$ cat src/rtl/rpn_bcd_stack_if.sv
// Keypad-side bus of the RPN BCD calculator core: key input plus display/status outputs.
// Ports: key_code/key_valid (keypad -> core); view_bcd, view_idx, sp, view_not_top,
// busy, error (core -> display). Master = keypad/display side, slave = calculator core.
interface rpn_bcd_stack_if #(
    parameter int DIGITS = 4,
    parameter int DEPTH  = 16,
    parameter int PTR_W  = 4
);
    logic [4:0]          key_code;
    logic                key_valid;
    logic [4*DIGITS-1:0] view_bcd;
    logic [PTR_W-1:0]    view_idx;
    logic [PTR_W-1:0]    sp;
    logic                view_not_top;
    logic                busy;
    logic                error;

    modport master (
        output key_code, key_valid,
        input  view_bcd, view_idx, sp, view_not_top, busy, error
    );

    modport slave (
        input  key_code, key_valid,
        output view_bcd, view_idx, sp, view_not_top, busy, error
    );
endinterface

$ cat src/rtl/rpn_bcd_stack.sv
// RPN calculator core: DEPTH-entry stack of DIGITS-digit packed-BCD numbers (DIGITS >= 2),
// keyed by 5-bit codes; add/subtract run one BCD digit per clock through a single digit adder.
// Latency: single-cycle keys 1 clock after the key edge, PLUS/MINUS DIGITS+2 clocks; view
// outputs one clock later. Backpressure: key edges arriving while busy are dropped.
// Ports: clk, rst (async active-high), bus (rpn_bcd_stack_if.slave).
// Optional feature: define RPN_SWAP_EN to implement SWAP (10111); otherwise it is a NOP.
module rpn_bcd_stack #(
    parameter int DIGITS = 4,
    parameter int DEPTH  = 16,
    parameter int PTR_W  = 4
) (
    input  logic           clk,
    input  logic           rst,
    rpn_bcd_stack_if.slave bus
);
    localparam int W     = 4 * DIGITS;
    localparam int CNT_W = $clog2(DIGITS) + 1;

    localparam logic [4:0] K_PLUS  = 5'b10000;
    localparam logic [4:0] K_MINUS = 5'b10001;
    localparam logic [4:0] K_BACKS = 5'b10010;
    localparam logic [4:0] K_ENTER = 5'b10011;
    localparam logic [4:0] K_UP    = 5'b10100;
    localparam logic [4:0] K_DOWN  = 5'b10101;
`ifdef RPN_SWAP_EN
    localparam logic [4:0] K_SWAP  = 5'b10111;
`endif
    localparam logic [4:0] K_CLEAR = 5'b11000;

    typedef enum logic [1:0] {IDLE, EXEC, ARITH, WRITE} state_t;

    state_t           state_q, state_d;
    logic [4:0]       key_q, key_d;
    logic             key_prev_q, key_prev_d;
    logic [W-1:0]     stack_q [DEPTH];
    logic [W-1:0]     stack_d [DEPTH];
    logic [PTR_W-1:0] sp_q, sp_d;
    logic [PTR_W-1:0] view_idx_q, view_idx_d;
    logic             error_q, error_d;
    logic [W-1:0]     a_q, a_d, b_q, b_d, res_q, res_d;
    logic             carry_q, carry_d;
    logic             sub_q, sub_d;
    logic [PTR_W-1:0] dest_q, dest_d;
    logic [CNT_W-1:0] cnt_q, cnt_d;
    logic [W-1:0]     view_bcd_q, view_bcd_d;
    logic             view_not_top_q, view_not_top_d;

    logic [W-1:0] top;
    logic         key_event;
    logic         follow_sp;
    logic [4:0]   sum5, diff5;
    logic [3:0]   dig;
    logic         cout;

    assign top       = stack_q[sp_q];
    // Previous sample resets high so a key held through reset release is not an event.
    assign key_event = bus.key_valid & ~key_prev_q;

    // One decimal digit of A op B, least significant digit sits in bits [3:0].
    assign sum5  = {1'b0, a_q[3:0]} + {1'b0, b_q[3:0]} + {4'b0000, carry_q};
    assign diff5 = {1'b0, a_q[3:0]} - {1'b0, b_q[3:0]} - {4'b0000, carry_q};

    always_comb begin
        dig  = 4'd0;
        cout = 1'b0;
        if (sub_q) begin
            // Negative difference wraps in 5 bits; adding 10 to the low nibble gives the digit.
            dig  = diff5[4] ? diff5[3:0] + 4'd10 : diff5[3:0];
            cout = diff5[4];
        end else begin
            dig  = (sum5 > 5'd9) ? sum5[3:0] + 4'd6 : sum5[3:0];
            cout = (sum5 > 5'd9);
        end
    end

    always_comb begin
        state_d        = state_q;
        key_d          = key_q;
        key_prev_d     = bus.key_valid;
        stack_d        = stack_q;
        sp_d           = sp_q;
        view_idx_d     = view_idx_q;
        error_d        = error_q;
        a_d            = a_q;
        b_d            = b_q;
        res_d          = res_q;
        carry_d        = carry_q;
        sub_d          = sub_q;
        dest_d         = dest_q;
        cnt_d          = cnt_q;
        view_bcd_d     = stack_q[view_idx_q];
        view_not_top_d = (view_idx_q != sp_q);
        follow_sp      = 1'b0;

        case (state_q)
            IDLE: begin
                if (key_event) begin
                    key_d   = bus.key_code;
                    state_d = EXEC;
                end
            end
            EXEC: begin
                state_d = IDLE;
                if (key_q == K_CLEAR) begin
                    for (int i = 0; i < DEPTH; i++) stack_d[i] = '0;
                    sp_d      = '0;
                    error_d   = 1'b0;
                    follow_sp = 1'b1;
                end else if (error_q) begin
                    // First key after an error only acknowledges it.
                    error_d = 1'b0;
                end else if (!key_q[4]) begin
                    if (key_q[3:0] <= 4'd9) begin
                        if (top[W-1 -: 4] == 4'd0) stack_d[sp_q] = {top[W-5:0], key_q[3:0]};
                        follow_sp = 1'b1;
                    end
                end else begin
                    case (key_q)
                        K_ENTER: begin
                            if (top != '0) begin
                                if (sp_q != PTR_W'(DEPTH - 1)) begin
                                    sp_d          = sp_q + PTR_W'(1);
                                    stack_d[sp_d] = '0;
                                end else begin
                                    error_d = 1'b1;
                                end
                            end
                            follow_sp = 1'b1;
                        end
                        K_PLUS, K_MINUS: begin
                            sub_d   = (key_q == K_MINUS);
                            carry_d = 1'b0;
                            cnt_d   = '0;
                            if (top != '0 && sp_q != '0) begin
                                a_d     = stack_q[sp_q - PTR_W'(1)];
                                b_d     = top;
                                dest_d  = sp_q - PTR_W'(1);
                                state_d = ARITH;
                            end else if (top == '0 && sp_q >= PTR_W'(2)) begin
                                // Empty edit entry: operate on the two entries below it.
                                a_d     = stack_q[sp_q - PTR_W'(2)];
                                b_d     = stack_q[sp_q - PTR_W'(1)];
                                dest_d  = sp_q - PTR_W'(2);
                                state_d = ARITH;
                            end else begin
                                if (top == '0 && sp_q == PTR_W'(1)) sp_d = '0;
                                follow_sp = 1'b1;
                            end
                        end
                        K_BACKS: begin
                            if (top != '0) stack_d[sp_q] = {4'd0, top[W-1:4]};
                            else if (sp_q != '0) sp_d = sp_q - PTR_W'(1);
                            follow_sp = 1'b1;
                        end
                        K_UP: begin
                            if (view_idx_q != '0) view_idx_d = view_idx_q - PTR_W'(1);
                        end
                        K_DOWN: begin
                            if (view_idx_q < sp_q) view_idx_d = view_idx_q + PTR_W'(1);
                        end
`ifdef RPN_SWAP_EN
                        K_SWAP: begin
                            if (sp_q != '0) begin
                                stack_d[sp_q]             = stack_q[sp_q - PTR_W'(1)];
                                stack_d[sp_q - PTR_W'(1)] = top;
                            end
                            follow_sp = 1'b1;
                        end
`endif
                        default: ;
                    endcase
                end
            end
            ARITH: begin
                a_d     = a_q >> 4;
                b_d     = b_q >> 4;
                res_d   = {dig, res_q[W-1:4]};
                carry_d = cout;
                cnt_d   = cnt_q + CNT_W'(1);
                if (cnt_q == CNT_W'(DIGITS - 1)) state_d = WRITE;
            end
            WRITE: begin
                state_d = IDLE;
                if (carry_q) begin
                    error_d = 1'b1;
                end else begin
                    stack_d[dest_q] = res_q;
                    for (int i = 0; i < DEPTH; i++) begin
                        if (PTR_W'(i) > dest_q) stack_d[i] = '0;
                    end
                    sp_d = dest_q;
                end
                follow_sp = 1'b1;
            end
            default: state_d = IDLE;
        endcase

        if (follow_sp) view_idx_d = sp_d;
    end

    always_ff @(posedge clk or posedge rst) begin
        if (rst) begin
            state_q        <= IDLE;
            key_q          <= '0;
            key_prev_q     <= 1'b1;
            for (int i = 0; i < DEPTH; i++) stack_q[i] <= '0;
            sp_q           <= '0;
            view_idx_q     <= '0;
            error_q        <= 1'b0;
            a_q            <= '0;
            b_q            <= '0;
            res_q          <= '0;
            carry_q        <= 1'b0;
            sub_q          <= 1'b0;
            dest_q         <= '0;
            cnt_q          <= '0;
            view_bcd_q     <= '0;
            view_not_top_q <= 1'b0;
        end else begin
            state_q        <= state_d;
            key_q          <= key_d;
            key_prev_q     <= key_prev_d;
            stack_q        <= stack_d;
            sp_q           <= sp_d;
            view_idx_q     <= view_idx_d;
            error_q        <= error_d;
            a_q            <= a_d;
            b_q            <= b_d;
            res_q          <= res_d;
            carry_q        <= carry_d;
            sub_q          <= sub_d;
            dest_q         <= dest_d;
            cnt_q          <= cnt_d;
            view_bcd_q     <= view_bcd_d;
            view_not_top_q <= view_not_top_d;
        end
    end

    assign bus.view_bcd     = view_bcd_q;
    assign bus.view_idx     = view_idx_q;
    assign bus.sp           = sp_q;
    assign bus.view_not_top = view_not_top_q;
    assign bus.busy         = (state_q != IDLE);
    assign bus.error        = error_q;
endmodule

$ cat src/flat_wrapper.sv
// flat-port wrapper written by rule: the top's interface ports become plain ports
module rpn_bcd_stack_flat 
#(
    parameter int DIGITS = 4,
    parameter int DEPTH  = 16,
    parameter int PTR_W  = 4
)
  (clk, rst, bus_key_code, bus_key_valid, bus_view_bcd, bus_view_idx, bus_sp, bus_view_not_top, bus_busy, bus_error);
  rpn_bcd_stack_if #(.DIGITS(DIGITS), .DEPTH(DEPTH), .PTR_W(PTR_W)) bus_i ();
  input  logic clk;
  input  logic rst;
  input wire logic [$bits(bus_i.key_code)-1:0] bus_key_code;
  input wire logic [$bits(bus_i.key_valid)-1:0] bus_key_valid;
  output wire logic [$bits(bus_i.view_bcd)-1:0] bus_view_bcd;
  output wire logic [$bits(bus_i.view_idx)-1:0] bus_view_idx;
  output wire logic [$bits(bus_i.sp)-1:0] bus_sp;
  output wire logic [$bits(bus_i.view_not_top)-1:0] bus_view_not_top;
  output wire logic [$bits(bus_i.busy)-1:0] bus_busy;
  output wire logic [$bits(bus_i.error)-1:0] bus_error;
  assign bus_i.key_code = bus_key_code;
  assign bus_i.key_valid = bus_key_valid;
  assign bus_view_bcd = bus_i.view_bcd;
  assign bus_view_idx = bus_i.view_idx;
  assign bus_sp = bus_i.sp;
  assign bus_view_not_top = bus_i.view_not_top;
  assign bus_busy = bus_i.busy;
  assign bus_error = bus_i.error;
  rpn_bcd_stack #(.DIGITS(DIGITS), .DEPTH(DEPTH), .PTR_W(PTR_W)) u_core (.clk(clk), .rst(rst), .bus(bus_i));
endmodule
$ cat config.mk
export PLATFORM = ihp-sg13g2
export DESIGN_NAME = rpn_bcd_stack_flat
export DESIGN_NICKNAME = d
export VERILOG_FILES = /design/src/rtl/rpn_bcd_stack_if.sv /design/src/rtl/rpn_bcd_stack.sv /design/src/flat_wrapper.sv
export SDC_FILE = /design/constraint.sdc
export NUM_CORES = 2
export LEC_CHECK = 0
export BUFFER_PORTS_ARGS = -buffer_cell sg13g2_buf_2
export CORE_AREA = 18 18 341 344
export DETAILED_ROUTE_END_ITERATION = 12
export DIE_AREA = 0 0 359 362
export PLACE_DENSITY = 0.82
export SLEW_MARGIN = 20
export SYNTH_ARGS = -nofsm -noshare
export SYNTH_HDL_FRONTEND = slang
export SYNTH_SLANG_ARGS = --single-unit
$ cat constraint.sdc
create_clock -name clk -period 7 [get_ports clk]
set_input_delay 1.4 -clock clk [delete_from_list [all_inputs] [get_ports clk]]
set_output_delay 1.4 -clock clk [all_outputs]
set_load 0.005 [all_outputs]
==> run_results.csv <==
group,metric,value,unit
detailed_routing,wl_per_cell,50.5,microns
synth,ys_seq_area_share,29.3,%
place,globalplace.congestion,0.717,
place,hpwl,136,mm
timing,min_period,4720,ps
detailed_routing,metal4_length,30.9,mm
floorplan,placementRows,86,
cts,holdBufCountCts,0,
timing,worst_slack,2280,ps
critical_path,cp_max_fo,8,
synth,yosysMostFrequentCell,"buf_1",
synth,synth-main-ff-cell,"dfrbpq_1",
power,power.total,7.54,mW
grt,antenna_found_initial,2,
hold_path,hold_end,"u_core.b_q[5]$_DFFE_PP0P_",
final_layout,fin_area,57000,sq um
synth,synth_common_cells,"557 x buf_1, 391 x o21ai_1, 362 x mux2_1",
cts,cts_root_buf,"buf_16",
grt,grt_pass1_vias,28500,
synth,syn_area,58000,sq um
job,drv_cap,0,
cts,cts_setup_buffers,0,
cts,clk_pin_slew_worst_paths,30,ps
critical_path,reg2reg_depth,18,
critical_path,worstPathCellList,"buf_1, buf_1, buf_1, buf_1, buf_1, buf_1, mux4_1, a22oi_1, nand4_1, nor4_2, nand2_2, o21ai_1, a221oi_1, buf_1, buf_1, nand2_2, buf_1, mux2_1",
synth,yosysWarnings,1,
cts,htree_levels,3,
power,leakagePower,3320,nW
floorplan,io_pins,35,
critical_path,critical-path-max-stage-delay,460,ps
cts,cts_buffers,53,
detailed_routing,vias,31800,
critical_path,start_kind,"flop",
cts,cts_tree,"built",
final_layout,post-route-util,54.4,%
detailed_routing,drc,0,
final_layout,nets,3498,
cts,clockBufferDepth,3,
place,numPlacedInstances,3435,
floorplan,die_area,130000,sq um
synth,syn_area_per_cell,15.8,sq um
final_layout,drive_gt1_share,3.41,%
grt,grt_max_degree,9,
cts,cts-resized-gates,0,
critical_path,rr_startpoint,"u_core.bus.sp[1]$_DFF_PP0_",
timing,max_freq,212,MHz
synth,synth_area_leaders,"dfrbpq_1 29%, mux4_1 15%, mux2_1 11%",
timing,setup_viol,0,
detailed_routing,metal3_wirelength,77.3,mm
floorplan,nWellTaps,0,
cts,numClockSinks,347,
place,io_buffers,34,
synth,yosys_register_bits,347,
critical_path,path_buf_inv,9,
place,place_ws,2590,ps
final_layout,insertedDiodeCount,0,
timing,rsz0062_at_grt,"false",
timing,drv_fanout,0,
critical_path,r2r_slack,2280,ps
synth,synthesis.nets,3677,
synth,synth.top_cell.area_share,29.3,%
timing,tns,0,ps
detailed_routing,routed_wl,176,mm
floorplan,core-area,105000,sq um
timing,report.final.slew_viol_count,0,
synth,syn_inst,3669,
hold_path,hp-class,"reg2reg",
floorplan,start_util,55.4,%
critical_path,path_delay_family,"buffers and inverters",
final_layout,area.growth.synth_to_final,-1.74,%
status,status,"complete, no violations",
final_layout,stdcell_count,3493,
synth,yosysUniqueCellTypes,37,
detailed_routing,first_iter_violations,4627,
synth,synth_largest_area_cell,"dfrbpq_1",
critical_path,worstSetupPathType,"reg2reg",
timing,relSlewSlack,53.6,%
hold_path,holdCritStartpoint,"u_core.b_q[5]$_DFFE_PP0P_",
grt,grt_usage,16.9,%
detailed_routing,viasPerCell,9.11,
hold_path,holdPathStages,2,
detailed_routing,drt-metal2-wl,62.1,mm
critical_path,r2r_end,"u_core.stack_q[254]$_DFFE_PP0P_",
timing,min_period_over_period,67.4,%
timing,finClkSkew,17.8,ps
timing,hold_viol,0,
grt,overflow,0,
critical_path,cp-end-kind,"flop",
timing,whs,286,ps
final_layout,nFillCells,5525,
floorplan,die_h,362,microns
timing,tightest_slew,1160,ps
detailed_routing,drtPass1Iterations,6,
floorplan,fp.dieW,359,microns
critical_path,arrival,4880,ps
critical_path,crit_start,"u_core.bus.sp[1]$_DFF_PP0_",
power,power.density,132,nW/um^2
critical_path,crit_required,7160,ps
cts,clock_latency,300,ps
power,peakVddDrop,4180,uV
grt,grt_pass1_wl,246,mm
detailed_routing,detail-route-antenna-nets,0,
place,post_dp_cell_area,54400,sq um
critical_path,crit_slowest_cell,"nand4_1",
critical_path,cp_common_cell,"buf_1",
## worst register-to-register path, stage by stage, from the launching register on
cell and delay [ps]:
dfrbpq_1 280, buf_1 290, buf_1 280, buf_1 290, buf_1 280, buf_1 240, buf_1 270, mux4_1 200
a22oi_1 90, nand4_1 460, nor4_2 230, nand2_2 140, o21ai_1 130, a221oi_1 180, buf_1 260, buf_1 280
nand2_2 200, buf_1 260, mux2_1 220
## layer usage
layer   global-route usage (%)  part of all wire [%]
Metal5                    1.07                   3.5
Metal4                    4.34                    18
Metal3                    27.8                    44
Metal2                    35.5                    35
## how the worst max path moves through the flow
stage	to	slack, ps	cells past startpoint
after floorplan	u_core.a_q[0]$_DFFE_PP0P_	2440	1
after global placement	u_core.stack_q[252]$_DFFE_PP0P_	2730	16
after detailed placement	u_core.stack_q[255]$_DFFE_PP0P_	2590	18
after CTS	u_core.stack_q[254]$_DFFE_PP0P_	2530	18
after global routing	u_core.stack_q[254]$_DFFE_PP0P_	2170	18
final	u_core.stack_q[254]$_DFFE_PP0P_	2280	18
## layout by cell type, fill, tap and decap left out, types with 2 or more instances in the layout
master      n
a21o_1     74
a21oi_1    77
a21oi_2     2
a221oi_1  132
a22oi_1   228
and2_1     66
and3_1     10
and4_1      4
buf_1     475
buf_16     58
buf_2      34
dfrbpq_1  347
inv_1      88
mux2_1    362
mux4_1    225
nand2_1   354
nand2_2    16
nand2b_1   48
nand3_1    77
nand3b_1   12
nand4_1    26
nor2_1    222
nor2b_1    58
nor3_1     44
nor4_1     11
nor4_2      5
o21ai_1   391
or2_1      23
or4_1       2
xnor2_1    15
xor2_1      2
## state kept, by name (all words and copies together), names as in the netlist, 4 cells and up
register	count
u_core.stack_q	256
u_core.a_q	16
u_core.b_q	16
u_core.bus.view_bcd	16
u_core.res_q	16
u_core.key_q	5
u_core.bus.sp	4
u_core.bus.view_idx	4
u_core.dest_q	4
## where the power goes
group / internal, mW / switching (mW) / total, mW
clock: 1.20 / 0.656 / 1.86
sequential: 2.79 / 0.0915 / 2.88
combinational: 1.39 / 1.40 / 2.80
## cell families (layout without fill, tap and decap cells)
logic type	after synthesis	after routing	share of synthesized area, %
xor gates and xnor gates	17	17	0.425
muxes	588	588	26.1
and+or+nand+nor	979	979	14.0
AOI/OAI and AO/OA	905	905	16.6
DFF	347	347	29.3
buffers and inverters	833	657	13.6
## cell type report
class,instances,area [sq um],area share [%]
Clock buffer,58,2630,4.61
Inverter,90,504,0.884
Multi-Input combinational cell,2489,33100,58.1
Sequential cell,347,17000,29.8
Timing Repair Buffer,509,3760,6.58
(Power assumes the default switching activity.)
